## src/rtl/noc_local_port.sv

```systemverilog
// ---------------------------------------------------------------------------
// noc_local_port
//
// Local (PE) port of a mesh NoC router.
//   - Injection: PE packets go into a first-word-fall-through FIFO and are
//     presented to the router local input with a valid/ready handshake.
//   - Ejection: router local-output packets are registered toward the PE
//     (valid-only, the PE always accepts).
//   - Statistics (optional): injection/ejection counters plus misroute
//     detection, enabled by defining NOC_LOCAL_PORT_STATS_EN. Without the
//     macro, the statistics outputs are tied to 0.
//
// Packet format: {dest_y[Y_SIZE], dest_x[X_SIZE], payload[DATA_WIDTH]}
//
// Ports:
//   clk, rstn                  clock, asynchronous active-low reset
//   pe_valid/pe_data/pe_ready  PE injection handshake
//   noc_valid/noc_data/noc_ready  router local-input handshake
//   ej_valid/ej_data           router local-output packet
//   pe_ej_valid/pe_ej_data     registered ejected packet toward the PE
//   inj_count, ej_count        packets accepted / delivered (wrap 2^32)
//   misroute_count             misrouted ejections (saturating)
//   misroute_err               sticky misroute flag
// ---------------------------------------------------------------------------
module noc_local_port #(
    parameter int XCORD       = 0,
    parameter int YCORD       = 0,
    parameter int X_SIZE      = 1,
    parameter int Y_SIZE      = 1,
    parameter int DATA_WIDTH  = 256,
    parameter int TOTAL_WIDTH = X_SIZE + Y_SIZE + DATA_WIDTH,
    parameter int FIFO_DEPTH  = 4
) (
    input  logic                   clk,
    input  logic                   rstn,
    input  logic                   pe_valid,
    input  logic [TOTAL_WIDTH-1:0] pe_data,
    output logic                   pe_ready,
    output logic                   noc_valid,
    output logic [TOTAL_WIDTH-1:0] noc_data,
    input  logic                   noc_ready,
    input  logic                   ej_valid,
    input  logic [TOTAL_WIDTH-1:0] ej_data,
    output logic                   pe_ej_valid,
    output logic [TOTAL_WIDTH-1:0] pe_ej_data,
    output logic [31:0]            inj_count,
    output logic [31:0]            ej_count,
    output logic [15:0]            misroute_count,
    output logic                   misroute_err
);

    localparam int AW = $clog2(FIFO_DEPTH);
    localparam logic [AW:0] LP_DEPTH = (AW+1)'(FIFO_DEPTH);

    // Elaboration-time configuration checks
    if (FIFO_DEPTH < 2 || (FIFO_DEPTH & (FIFO_DEPTH - 1)) != 0) begin : g_bad_depth
        $error("noc_local_port: FIFO_DEPTH must be a power of two >= 2");
    end
    if (TOTAL_WIDTH != X_SIZE + Y_SIZE + DATA_WIDTH) begin : g_bad_width
        $error("noc_local_port: TOTAL_WIDTH must equal X_SIZE+Y_SIZE+DATA_WIDTH");
    end
    if (XCORD < 0 || XCORD >= (1 << X_SIZE) || YCORD < 0 || YCORD >= (1 << Y_SIZE)) begin : g_bad_coord
        $error("noc_local_port: XCORD/YCORD do not fit the destination fields");
    end

    // ---------------- injection FIFO ----------------
    logic [TOTAL_WIDTH-1:0] r_mem [FIFO_DEPTH];
    logic [AW-1:0]          r_wptr;
    logic [AW-1:0]          r_rptr;
    logic [AW:0]            r_count;
    logic [AW:0]            w_count_next;
    logic                   r_pe_ready;
    logic                   w_push;
    logic                   w_pop;
    logic                   w_not_empty;

    assign w_not_empty = (r_count != '0);
    assign w_push      = pe_valid && r_pe_ready;
    assign w_pop       = w_not_empty && noc_ready;

    always_comb begin
        w_count_next = r_count;
        case ({w_push, w_pop})
            2'b10:   w_count_next = r_count + 1'b1;
            2'b01:   w_count_next = r_count - 1'b1;
            default: w_count_next = r_count;
        endcase
    end

    always_ff @(posedge clk or negedge rstn) begin
        if (!rstn) begin
            r_wptr     <= '0;
            r_rptr     <= '0;
            r_count    <= '0;
            r_pe_ready <= 1'b0;
        end else begin
            if (w_push) r_wptr <= r_wptr + 1'b1;
            if (w_pop)  r_rptr <= r_rptr + 1'b1;
            r_count    <= w_count_next;
            // Ready reflects occupancy after this edge's push and pop
            r_pe_ready <= (w_count_next != LP_DEPTH);
        end
    end

    // Storage needs no reset: empty entries are never presented
    always_ff @(posedge clk) begin
        if (w_push) r_mem[r_wptr] <= pe_data;
    end

    assign pe_ready  = r_pe_ready;
    assign noc_valid = w_not_empty;
    // Masked when empty so noc_data reads 0 in and after reset
    assign noc_data  = w_not_empty ? r_mem[r_rptr] : '0;

    // ---------------- ejection path ----------------
    logic                   r_pe_ej_valid;
    logic [TOTAL_WIDTH-1:0] r_pe_ej_data;

    always_ff @(posedge clk or negedge rstn) begin
        if (!rstn) begin
            r_pe_ej_valid <= 1'b0;
            r_pe_ej_data  <= '0;
        end else begin
            r_pe_ej_valid <= ej_valid;
            if (ej_valid) r_pe_ej_data <= ej_data;
        end
    end

    assign pe_ej_valid = r_pe_ej_valid;
    assign pe_ej_data  = r_pe_ej_data;

    // ---------------- statistics ----------------
`ifdef NOC_LOCAL_PORT_STATS_EN
    localparam logic [X_SIZE-1:0] LP_XCORD = X_SIZE'(XCORD);
    localparam logic [Y_SIZE-1:0] LP_YCORD = Y_SIZE'(YCORD);

    logic [31:0] r_inj_count;
    logic [31:0] r_ej_count;
    logic [15:0] r_mis_count;
    logic        r_mis_err;
    logic        w_misroute;

    assign w_misroute = ej_valid &&
                        ((ej_data[DATA_WIDTH +: X_SIZE] != LP_XCORD) ||
                         (ej_data[DATA_WIDTH + X_SIZE +: Y_SIZE] != LP_YCORD));

    always_ff @(posedge clk or negedge rstn) begin
        if (!rstn) begin
            r_inj_count <= '0;
            r_ej_count  <= '0;
            r_mis_count <= '0;
            r_mis_err   <= 1'b0;
        end else begin
            if (w_push)   r_inj_count <= r_inj_count + 1'b1;
            if (ej_valid) r_ej_count  <= r_ej_count + 1'b1;
            if (w_misroute) begin
                if (r_mis_count != '1) r_mis_count <= r_mis_count + 1'b1;
                r_mis_err <= 1'b1;
            end
        end
    end

    assign inj_count      = r_inj_count;
    assign ej_count       = r_ej_count;
    assign misroute_count = r_mis_count;
    assign misroute_err   = r_mis_err;
`else
    assign inj_count      = '0;
    assign ej_count       = '0;
    assign misroute_count = '0;
    assign misroute_err   = 1'b0;
`endif

endmodule

```

## config.mk

```make
export PLATFORM = asap7
export DESIGN_NAME = noc_local_port
export DESIGN_NICKNAME = d
export VERILOG_FILES = /design/src/rtl/noc_local_port.sv
export SDC_FILE = /design/constraint.sdc
export NUM_CORES = 1
export LEC_CHECK = 0
export BUFFER_PORTS_ARGS = -buffer_cell BUFx4_ASAP7_75t_R
export CAP_MARGIN = 20
export CELL_PAD_IN_SITES_DETAIL_PLACEMENT = 0
export CELL_PAD_IN_SITES_GLOBAL_PLACEMENT = 2
export CORE_ASPECT_RATIO = 1.1
export CORE_UTILIZATION = 31
export CORNER = TC
export CTS_CLUSTER_DIAMETER = 50
export DETAILED_ROUTE_END_ITERATION = 8
export PLACE_DENSITY = 0.71
export SYNTH_ARGS = -nofsm -noshare
export SYNTH_HDL_FRONTEND = slang
export SYNTH_SLANG_ARGS = --single-unit
```

## constraint.sdc

```tcl
# times in ps, capacitances in fF
create_clock -name clk -period 430 [get_ports clk]
set_input_delay 64.5 -clock clk [delete_from_list [all_inputs] [get_ports clk]]
set_output_delay 64.5 -clock clk [all_outputs]
set_load 2 [all_outputs]
```

==> out/summary.txt, run 1 <==
STATUS
--------------------------------------------------------------------------------------
Outcome                                                                   finished, violations left
Failing checks                                                            setup timing

GLOBAL ROUTE
--------------------------------------------------------------------------------------
Gr ovfl total                                                                        0
Vias in the first global route                                                   58778
Combined global-route utilization of all metal layers                           9.972%
First-pass GRT wire length                                                    36950 um
Maximum number of pins on one net before global-route repair                       112

DRT
--------------------------------------------------------------------------------------
Total length of routed wires                                                  26470 um
Total vias in the final route                                                    65692
Count of routing violations after the opening detailed-route iteration            1626
Routed length on M2                                                            9977 um
M4 routed wirelength                                                           2709 um
Remaining antenna violation count after routing                                      0
Number of optimization iterations in the first detailed-route pass                   4
Max layer used                                                                      M7
M3 routed wirelength                                                          12430 um
DRC                                                                                  0
Routed wire length per instance                                               2.736 um
Routed vias/inst                                                                 6.790

FLOORPLAN
--------------------------------------------------------------------------------------
Die height                                                                    57.48 um
Site row count                                                                     205
Area enclosed by the die boundary                                            3014 um^2
Count of pins on the block boundary                                               1121
Die width                                                                     52.44 um
Initial core utilization                                                        31.11%
Standard cell core area                                                      2789 um^2

LAYOUT
--------------------------------------------------------------------------------------
Fraction of final layout cells with drive strength greater than 1               46.73%
Antenna cells                                                                        0
Post-layout nets                                                                  9518
Area growth from synthesis to final layout                                      31.20%
Final Util                                                                      40.81%
Filler cell count in the final layout                                            13809

MIN PATH
--------------------------------------------------------------------------------------
Worst hold path startpoint                                                    ej_valid
Kind of path behind the tightest hold check                                  in -> reg
Hold Crit Depth                                                                      2
Worst Hold Endpoint                                                       pe_ej_data[130]

PLACE
--------------------------------------------------------------------------------------
Routability cong.                                                               0.5996
IO Port Bufs                                                                      1039
HPWL after detailed placement                                                 17910 um

SYNTH
--------------------------------------------------------------------------------------
Post-Syn Area per Cell                                                     0.1324 um^2
Sequential share of the synthesized area                                        46.36%
Cell type contributing the most total cell area after synthesis           DFFHQNx1_ASAP7_75t_R
Flip-flop and latch count after synthesis                                         1299
Syn Inst Count                                                                    6553
Async S/R FF share, synth                                                       20.55%
Number of unique standard cell types used by synthesis                              28
Syn. warnings                                                                        1
Most common flop cell mapped by yosys                                     DFFHQNx1_ASAP7_75t_R
Largest cells by area after synthesis                                     DFFHQNx1_ASAP7_75t_R, NOR2x1_ASAP7_75t_R, DFFASRHQNx1_ASAP7_75t_R, AO21x2_ASAP7_75t_R, OA211x2_ASAP7_75t_R
Netlist Area Pre-Place                                                      867.5 um^2
Area fraction of the dominant cell type after synthesis                         34.69%

CLOCK TREE
--------------------------------------------------------------------------------------
CTS Buf Count                                                                       76
Max Root-Sink Buffers                                                                3
Root buffer cell                                                          BUFx16f_ASAP7_75t_R
Clock sink count                                                                  1299
CTS tree                                                                         built
Clock slew at the register clock pins of the worst setup and hold paths          16 ps
Clock latency on the worst-skew pair                                            104 ps
Number of H-tree levels                                                              3

SETUP PATH
--------------------------------------------------------------------------------------
Max Fanout on Critical Path                                                         28
Critical path capture point type                                          primary output
Largest stage delay, worst path                                                  63 ps
Worst endpoint data arrival time                                                402 ps
Highest-delay cell along the critical path                                DFFASRHQNx1_ASAP7_75t_R
Reg-to-reg critical path startpoint                                           pe_ready
Kind of critical path                                                       reg -> out
Critical R2R Capture                                                      r_mem[1][239]
Critical path, cell by cell                                               BUFx3 -> BUFx12f -> BUFx12f -> BUFx3 -> BUFx12f -> NAND2x1 -> OA211x2 -> OA21x2 -> BUFx4
CP Data Required Time                                                           366 ps
Nature of the critical path startpoint                                       flip-flop
Worst setup slack for register-to-register paths                                 66 ps
Cell repeated most along the worst path                                   BUFx12f_ASAP7_75t_R
Number of cell instances on the worst register-to-register path                      8

TIMING
--------------------------------------------------------------------------------------
Min cycle time layout                                                         466.2 ps
Final worst-path setup slack                                                 -36.15 ps
Final Hold Viols                                                                     0
Fin. max-slew vios                                                                   0
Clk_skew                                                                      11.39 ps
Upper clock frequency limit                                                   2145 MHz
Worst max-slew margin expressed relative to the limit                           29.30%
Unrepaired setup endpoints after global routing                                   true
Share of the clock period used by the worst path after layout                   108.4%
Finish-stage setup viols                                                           245
Least-Margin Pin Slew                                                         226.2 ps

POWER AND IR DROP
--------------------------------------------------------------------------------------
Logic pwr share                                                                  51.6%
Net switching component of the power                                          7.550 mW
Total power divided by cell area                                          19880 nW/um^2
Internal power                                                                15.08 mW
Worst vdd ir                                                                  6.181 mV
Fraction of power consumed by sequential logic                                   33.0%
Leakage power summed over all cells                                           959.0 nW
Total Power Consumption                                                       22.63 mW
Switching portion of total power                                                33.37%
Part of the total power dissipated in the clock network                          15.4%

FLOW RUN
--------------------------------------------------------------------------------------
Reported max-cap violation count                                                     0

## Yosys cell counts (all sizes together) (2+ instances only)
cell / instances
DFFHQN: 1032
DFFASRHQN: 267
BUF: 570
OA21: 261
AND2: 2
AND3: 5
AO21: 1289
INV: 781
NAND2: 522
NOR2: 1293
OA211: 516
AND4: 2
XNOR2: 5
## registers in the layout, indices dropped and copies added, names as in the netlist
register,flops
r_count,3
pe_ej_data,258
pe_ready,1
r_rptr,2
r_mem,1032
pe_ej_valid,1
r_wptr,2
## power by group through the flow
stage / clock network (mW) / registers [mW] / logic [mW]
5_1_grt: 3.65 / 7.54 / 12.3
3_5_place_dp: 0 / 7.54 / 10.3
4_1_cts: 3.54 / 7.43 / 11.2
2_1_floorplan: 0 / 7.45 / 8.07
6_report: 3.49 / 7.46 / 11.7
3_3_place_gp: 0 / 7.54 / 10.3
## per-layer routing
metal	vias to the layer above	GRT usage, %
M2	35962	21.68
M6	6	0.01233
M1	25501	-
M4	818	3.880
M7	-	0
M5	12	3.050
M3	3393	20.17
## what timing repair did
item | CTS | global route
pin swaps | 78 | 140
hold buffers | 1295 | 0
gates resized for setup | 191 | 269
endpoints found under the hold margin | 1315 | 0
setup buffers | 24 | 21
gates cloned | 23 | 35
endpoints found under the setup margin | 259 | 259
## critical path, delay by kind of cell (launching register included)
family | cells | cell delay (ps)
buf+inv | 6 | 141
compound gates | 2 | 67
flops | 1 | 63
simple gates | 1 | 12
## placed cells by master, fill, tap and decap left out, drive strengths merged
cell type     n
NOR2       1293
OA21        261
FA            1
AOI221        1
OA211       516
XOR2          1
DFFASRHQN   267
AND3          5
AND2          2
AO21       1289
OR3           1
AND4          2
CKINVDC       3
DFFHQN     1032
INV         805
BUF        2702
NAND3         1
AO32          1
TIEHI       267
TIELO        81
NAND2       522
XNOR2         5
## worst max path at each step
stage | startpoint | endpoint | slack (ps) | depth (start not counted)
after floorplan | r_count[0] | pe_ready | 99 | 8
after global placement | r_rptr[1] | noc_data[78] | 35 | 5
after detailed placement | r_rptr[1] | noc_data[78] | 38 | 5
after CTS | r_rptr[0] | noc_data[159] | -44 | 6
after global routing | r_rptr[0] | noc_data[86] | -59 | 10
final | r_rptr[0] | noc_data[78] | -36 | 9
## per-stage QoR
step	std cells	setup TNS [ps]	cell area (um^2)	setup WS [ps]	hold slack, ps
finish	9675	-4208	1138	-36.15	22.56
global route	9675	-10488	1138	-59.38	11.61
CTS	9621	-8546	1119	-44.05	0.02938
detailed placement	8139	0	966.4	38.09	70.78
global placement	8139	0	966.4	34.61	71.46
floorplan	6899	0	882.6	99.23	43.34
## final cells by class
type	instances	area, um^2	area share (%)
repair buffers	2587	250.2	21.98
well taps	617	17.99	1.581
flip-flops and latches	1299	402.1	35.33
multi-input cells	3901	374.5	32.90
clock inverters	25	2.858	0.2511
tie cells	348	15.22	1.337
clock buffers	115	40.44	3.554
repair inverters	2	0.2333	0.02050
inverters	781	34.60	3.040
## logic make-up (layout without fill, tap and decap cells)
family,count (synthesis),in the layout,synth area share [%]
AO/OA/AOI/OAI,2068,2068,24.13
XOR/XNOR,6,6,0.1109
adder cells (fa/ha/maj),1,1,0.02353
buffers and inverters,1351,3510,10.94
flip-flops,1299,1299,46.36
other,2,348,0.01008
AND/OR/NAND/NOR,1826,1826,18.43
(Power assumes the default switching activity.)
==> run 2: changes to the inputs <==
- CORE_UTILIZATION: 31 -> 37
- PLACE_DENSITY: 0.71 -> 0.82
==> run 2 against run 1 <==
The flow finishes with violations (slew limit, setup timing). First-iteration DRC count decreased by 15%. Worst hold slack lost 5.2 ps. Final cell count shrank 4.4%. Clock power is 5% lower. Sequential share of layout area increased by 1.1 points. Final area shrank 3.0%. Total power shrank 2.9%. Die area fell by 16%. Core utilization is 6.6 points higher. Largest cell class unchanged. Largest power group unchanged.
==> out/summary.txt, run 2 (synthesis results as in run 1) <==
STATUS
--------------------------------------------------------------------------------------
Outcome                                                                   finished, violations left
Failing checks                                                            slew limit, setup timing

GLOBAL ROUTE
--------------------------------------------------------------------------------------
First-pass GRT wire length                                                    35560 um   -3.7%
Combined global-route utilization of all metal layers                           11.19%   +1.2 points
Maximum number of pins on one net before global-route repair                       138   +23%
Vias in the first global route                                                   57532   -2.1%
Gr ovfl total                                                                        0   unchanged

POWER AND IR DROP
--------------------------------------------------------------------------------------
Total Power Consumption                                                       21.98 mW   -2.9%
Total power divided by cell area                                          19920 nW/um^2   +0.18%
Worst vdd ir                                                                  5.962 mV   -3.5%
Leakage power summed over all cells                                           921.5 nW   -3.9%

CLOCK TREE
--------------------------------------------------------------------------------------
Max Root-Sink Buffers                                                                3   unchanged
Clock sink count                                                                  1299   unchanged
CTS Buf Count                                                                       73   -3.9%
Number of H-tree levels                                                              3   unchanged
Clock latency on the worst-skew pair                                            102 ps   -2 ps
Root buffer cell                                                          BUFx16f_ASAP7_75t_R
CTS tree                                                                         built
Clock slew at the register clock pins of the worst setup and hold paths          16 ps   about the same

MIN PATH
--------------------------------------------------------------------------------------
Kind of path behind the tightest hold check                                in -> async

DRT
--------------------------------------------------------------------------------------
Total length of routed wires                                                  24870 um   -6.0%
Total vias in the final route                                                    64404   -2.0%
Number of optimization iterations in the first detailed-route pass                   4   unchanged
Routed wire length per instance                                               2.688 um   -1.8%
Remaining antenna violation count after routing                                      0   unchanged
Routed vias/inst                                                                 6.960   +2.5%
Count of routing violations after the opening detailed-route iteration            1383   -15%
DRC                                                                                  0   unchanged

TIMING
--------------------------------------------------------------------------------------
Clk_skew                                                                      10.90 ps   -0.4864 ps
Worst max-slew margin expressed relative to the limit                          -5.002%   -34 points
Final worst-path setup slack                                                 -37.39 ps   -1.240 ps
Fin. max-slew vios                                                                  20   +20
Unrepaired setup endpoints after global routing                                   true
Post-Route Hold Slack                                                         17.40 ps   -5.155 ps
Final Hold Viols                                                                     0   unchanged
Least-Margin Pin Slew                                                         336.0 ps   +109.8 ps
Share of the clock period used by the worst path after layout                   108.7%   +0.29 points
Min cycle time layout                                                         467.4 ps   +1.240 ps
Upper clock frequency limit                                                   2140 MHz   -0.27%
Finish-stage setup viols                                                           223   -9.0%

LAYOUT
--------------------------------------------------------------------------------------
Fraction of final layout cells with drive strength greater than 1               44.65%   -2.1 points
Most common cell after layout, fill and taps aside                        NOR2x1_ASAP7_75t_R
Top library cells by usage in the layout, fill and taps aside             NOR2x1_ASAP7_75t_R, BUFx2_ASAP7_75t_R, DFFHQNx1_ASAP7_75t_R, BUFx4_ASAP7_75t_R, INVx1_ASAP7_75t_R
Register with the most flip-flops                                                r_mem
Flip-flop count of the largest register after layout                              1032   unchanged
Post-layout nets                                                                  9247   -2.8%
Antenna cells                                                                        0   unchanged
Area growth from synthesis to final layout                                      27.22%

PLACE
--------------------------------------------------------------------------------------
Routability cong.                                                               0.5905   -1.5%
IO Port Bufs                                                                      1039   unchanged
Dpl ws                                                                        50.28 ps   +12.19 ps
HPWL after detailed placement                                                 16920 um   -5.5%

SETUP PATH
--------------------------------------------------------------------------------------
CP Data Required Time                                                           366 ps   about the same
Largest stage delay, worst path                                                  71 ps   +8 ps
Critical path, cell by cell                                               BUFx3 -> INVx5 -> BUFx12f -> OA211x2 -> OA21x2 -> BUFx4
Kind of critical path                                                       reg -> out
Critical path capture point type                                          primary output
Nature of the critical path startpoint                                       flip-flop
Highest-delay cell along the critical path                                OA211x2_ASAP7_75t_R
Worst endpoint data arrival time                                                403 ps   about the same
Largest delay contributor family on the critical path                     buffers and inverters
Number of buffers and inverters on the critical path                                 4   -2
Max Fanout on Critical Path                                                         61   +120%

FLOORPLAN
--------------------------------------------------------------------------------------
Count of pins on the block boundary                                               1121   unchanged
Site row count                                                                     187   -8.8%
Initial core utilization                                                        37.26%   +6.1 points
Standard cell core area                                                      2328 um^2   -17%
Area enclosed by the die boundary                                            2542 um^2   -16%
Die width                                                                     48.17 um   -8.1%
Die height                                                                    52.78 um   -8.2%

FLOW RUN
--------------------------------------------------------------------------------------
Reported max-cap violation count                                                     0   unchanged

## run 2: worst paths after layout
path                            startpoint  slack [ps]              end  cells past startpoint
max in group asynchronous             rstn         256  pe_ej_data[187]                      6
min in group clk                  ej_valid          18  pe_ej_data[205]                      2
max reg2reg                       pe_ready          30    r_mem[2][177]                      6
min                                   rstn          17   pe_ej_data[36]                      4
max                              r_rptr[1]         -37    noc_data[191]                      6
min reg2reg                pe_ej_data[214]          71  pe_ej_data[214]                      2
## run 2: final cells by class
cell class / count / area [um^2]
fillers: 11619 / 1225
multi-input cells: 3901 / 372.3
tie cells: 348 / 15.22
well taps: 468 / 13.65
clock inverters: 22 / 3.587
inverters: 781 / 34.26
repair buffers: 2320 / 224.5
clock buffers: 114 / 37.84
repair inverters: 1 / 0.05832
flip-flops and latches: 1299 / 402.1
## run 2: timing repair
item | 4_1_cts | 5_1_grt
hold buffers | 1049 | 1
setup buffers | 22 | 11
setup endpoints to repair | 258 | 258
resized for setup | 283 | 79
hold endpoints to repair | 1380 | 8
gates cloned | 30 | 12
pin swaps | 130 | 74
## run 2: through the flow
step                      instance area [um^2]  TNS, ps  util, %  cells
after floorplan                          882.6        0        -   6899
after global placement                   960.8        0    41.27   7991
after detailed placement                 960.8        0    41.27   7991
after CTS                                 1096    -6773    47.06   9228
after global routing                      1104    -7650    47.40   9254
final                                     1104    -2579    47.40   9254
## run 2: report_power, final
part	switching [mW]	internal [mW]
logic	4.87	6.35
clock network	1.35	1.98
registers	1.17	6.26
## run 2: layer usage
layer / share of wire [%] / GRT usage (%) / vias up / wire length, um
M7: 0 / 0 / - / 0
M6: 0 / 0 / 0 / 0
M5: 3.6 / 2.603 / 12 / 906
M4: 11 / 3.715 / 748 / 2626
M3: 49 / 23.59 / 3640 / 12200
M2: 37 / 24.54 / 35046 / 9136
M1: - / - / 24958 / -
## run 2: worst min-delay path: stages
cell	delay [ps]
BUFx2_ASAP7_75t_R	13
BUFx2_ASAP7_75t_R	16
BUFx2_ASAP7_75t_R	16
BUFx8_ASAP7_75t_R	28
==> run 3: changes to the inputs <==
- MAX_ROUTING_LAYER: unset -> M5
- RECOVER_POWER: unset -> 50
==> run 3 against run 2 <==
Via count decreased by 0.53%. Clock skew increased by 1.4 ps. Worst setup slack improved by 6.2 ps. Global-route usage increased by 3.0 points. Final area decreased by 0.52%. Clock power increased by 2%. The flow finishes with violations (capacitance limit, slew limit, setup timing). Fmax increased by 1.3%. Combinational power about the same. Largest cell class unchanged.
==> out/summary.txt, run 3 (synthesis results as in run 1) <==
TIMING
--------------------------------------------------------------------------------------
Unrepaired setup endpoints after global routing                                   true
Final Hold Viols                                                                     0   unchanged
Fin. max-slew vios                                                                 118   +490%
Clk_skew                                                                      12.30 ps   +1.404 ps
Final worst-path setup slack                                                 -31.23 ps   +6.158 ps
Min cycle time layout                                                         461.2 ps   -6.158 ps
Upper clock frequency limit                                                   2168 MHz   +1.3%
Worst max-slew margin expressed relative to the limit                          -27.50%   -22 points
Setup tns final                                                               -3004 ps   -425.1 ps
Least-Margin Pin Slew                                                         408.0 ps   +71.99 ps
Finish-stage setup viols                                                           230   +3.1%
Share of the clock period used by the worst path after layout                   107.3%   -1.4 points

LAYOUT
--------------------------------------------------------------------------------------
Final Util                                                                      47.15%   -0.25 points
Area growth from synthesis to final layout                                      26.56%
Fraction of final layout cells with drive strength greater than 1               44.40%   -0.26 points
Top library cells by usage in the layout, fill and taps aside             NOR2x1_ASAP7_75t_R, BUFx2_ASAP7_75t_R, BUFx4_ASAP7_75t_R, DFFHQNx1_ASAP7_75t_R, INVx1_ASAP7_75t_R
Register with the most flip-flops                                                r_mem
Antenna cells                                                                        0   unchanged
Flip-flop count of the largest register after layout                              1032   unchanged
Post-layout nets                                                                  9268   +0.23%
Most common cell after layout, fill and taps aside                        NOR2x1_ASAP7_75t_R

STATUS
--------------------------------------------------------------------------------------
Failing checks                                                            capacitance limit, slew limit, setup timing
Outcome                                                                   finished, violations left

SETUP PATH
--------------------------------------------------------------------------------------
Largest delay contributor family on the critical path                     buffers and inverters
Critical path capture point type                                          primary output
CP Data Required Time                                                           366 ps   about the same
Number of cell instances on the worst register-to-register path                      7   +1
Nature of the critical path startpoint                                       flip-flop
Worst endpoint data arrival time                                                397 ps   -6 ps
Max Fanout on Critical Path                                                         27   -56%
Highest-delay cell along the critical path                                DFFASRHQNx1_ASAP7_75t_R
Kind of critical path                                                       reg -> out
Stages on worst setup path                                                           6   unchanged
Largest stage delay, worst path                                                  61 ps   -10 ps
Critical path, cell by cell                                               BUFx3 -> BUFx12f -> BUFx6f -> OA211x2 -> OA21x2 -> BUFx4
Number of buffers and inverters on the critical path                                 4   unchanged

CLOCK TREE
--------------------------------------------------------------------------------------
CTS Buf Count                                                                       74   +1.4%
Clock slew at the register clock pins of the worst setup and hold paths          19 ps   +3 ps
Max Root-Sink Buffers                                                                3   unchanged
Clock latency on the worst-skew pair                                            101 ps   about the same
CTS tree                                                                         built
Number of H-tree levels                                                              3   unchanged
Root buffer cell                                                          BUFx16f_ASAP7_75t_R
Clock sink count                                                                  1299   unchanged

GLOBAL ROUTE
--------------------------------------------------------------------------------------
Maximum number of pins on one net before global-route repair                       138   unchanged
First-pass GRT wire length                                                    34750 um   -2.3%
Vias in the first global route                                                   57253   -0.48%
Combined global-route utilization of all metal layers                           14.17%   +3.0 points
Gr ovfl total                                                                        0   unchanged

DRT
--------------------------------------------------------------------------------------
Number of optimization iterations in the first detailed-route pass                   5   +1
Count of routing violations after the opening detailed-route iteration            1200   -13%
Routed wire length per instance                                               2.601 um   -3.2%
Remaining antenna violation count after routing                                      0   unchanged
Total length of routed wires                                                  24120 um   -3.0%
Routed vias/inst                                                                 6.909   -0.73%
DRC                                                                                  0   unchanged
Total vias in the final route                                                    64065   -0.53%

FLOORPLAN
--------------------------------------------------------------------------------------
Standard cell core area                                                      2328 um^2   unchanged
Initial core utilization                                                        37.26%   unchanged
Die width                                                                     48.17 um   unchanged
Die height                                                                    52.78 um   unchanged
Area enclosed by the die boundary                                            2542 um^2   unchanged
Site row count                                                                     187   unchanged
Count of pins on the block boundary                                               1121   unchanged

POWER AND IR DROP
--------------------------------------------------------------------------------------
Worst vdd ir                                                                  6.685 mV   +12%
Internal power                                                                14.48 mW   -0.76%
Fraction of power consumed by sequential logic                                   34.2%   +0.4 points
Logic pwr share                                                                  50.2%   -0.8 points
Net switching component of the power                                          7.239 mW   -2.0%
Switching portion of total power                                                33.33%   -0.29 points
Part of the total power dissipated in the clock network                          15.6%   +0.5 points
Total power divided by cell area                                          19780 nW/um^2   -0.67%
Leakage power summed over all cells                                           911.9 nW   -1.0%

PLACE
--------------------------------------------------------------------------------------
HPWL after detailed placement                                                 16440 um   -2.9%
Routability cong.                                                               0.6438   +9.0%
IO Port Bufs                                                                      1039   unchanged

MIN PATH
--------------------------------------------------------------------------------------
Hold Crit Depth                                                                      3
Kind of path behind the tightest hold check                                  in -> reg

FLOW RUN
--------------------------------------------------------------------------------------
Reported max-cap violation count                                                     1   +1

## run 3: cell count changes in the layout (fill, tap and decap cells not counted), moves of 6 or more
cell	change
BUFx4f_ASAP7_75t_R	-14
BUFx3_ASAP7_75t_R	-22
NAND2x1_ASAP7_75t_R	+32
BUFx6f_ASAP7_75t_R	-47
BUFx2_ASAP7_75t_R	+49
NAND2x2_ASAP7_75t_R	-32
BUFx4_ASAP7_75t_R	+71
BUFx16f_ASAP7_75t_R	-6
## run 3: final cells by class
class / count / area (um^2)
Clock buffer: 117 / 39.37
Fill cell: 11744 / 1231
Timing Repair Buffer: 2339 / 219.4
Clock inverter: 18 / 3.018
Tie cell: 348 / 15.22
Sequential cell: 1299 / 402.1
Inverter: 781 / 34.38
Tap cell: 468 / 13.65
Timing Repair inverter: 2 / 0.2333
Multi-Input combinational cell: 3901 / 370.4
## run 3: tightest hold or removal path: stages
cell                delay [ps]
BUFx2_ASAP7_75t_R           17
BUFx4_ASAP7_75t_R           27
AO21x1_ASAP7_75t_R          21
## run 3: repair_timing
action                                  4_1_cts  5_1_grt
resized for setup                           138       44
endpoints found under the setup margin      258      258
gates cloned                                 24       12
pin swaps                                    27       19
endpoints found under the hold margin      1325        0
hold buffers                               1059        0
setup buffers                                11        7
## run 3: layer usage
| metal | up-vias | global-route usage (%) | routed length [um] |
|---|---|---|---|
| M7 | - | - | 0 |
| M6 | 0 | - | 0 |
| M5 | 0 | 2.550 | 907 |
| M4 | 715 | 3.427 | 2385 |
| M3 | 3379 | 22.31 | 11560 |
| M2 | 34974 | 24.83 | 9270 |
| M1 | 24997 | - | - |
## run 3: through the flow
step	area [um^2]	hold WS, ps	cells	total power, mW	setup slack (ps)
finish	1098	15.70	9273	21.72	-31.23
global route	1098	3.899	9273	22.49	-48.30
CTS	1095	0.02355	9253	21.70	-33.67
detailed placement	965.1	70.70	8024	17.82	39.98
global placement	965.1	71.01	8024	17.79	38.39
floorplan	882.6	43.34	6899	15.52	99.23
## run 3: path summary, 6_finish.rpt
| check | from | to | slack, ps |
|---|---|---|---|
| worst max-delay path | r_rptr[0] | noc_data[83] | -31 |
| worst min-delay path | pe_data[86] | r_mem[3][86] | 16 |
| worst max register to register | pe_ready | r_mem[0][177] | 7 |
| worst min register to register | r_mem[1][134] | r_mem[1][134] | 71 |
| max in group asynchronous | rstn | pe_ej_data[256] | 234 |
| min in group asynchronous | rstn | pe_ej_data[90] | 63 |
## run 3: power by group through the flow
stage | Combinational [mW] | Sequential, mW | Clock (mW)
floorplan | 8.07 | 7.45 | 0
global placement | 10.3 | 7.54 | 0
detailed placement | 10.3 | 7.55 | 0
global route | 11.4 | 7.51 | 3.54
finish | 10.9 | 7.42 | 3.40
CTS | 10.8 | 7.43 | 3.43
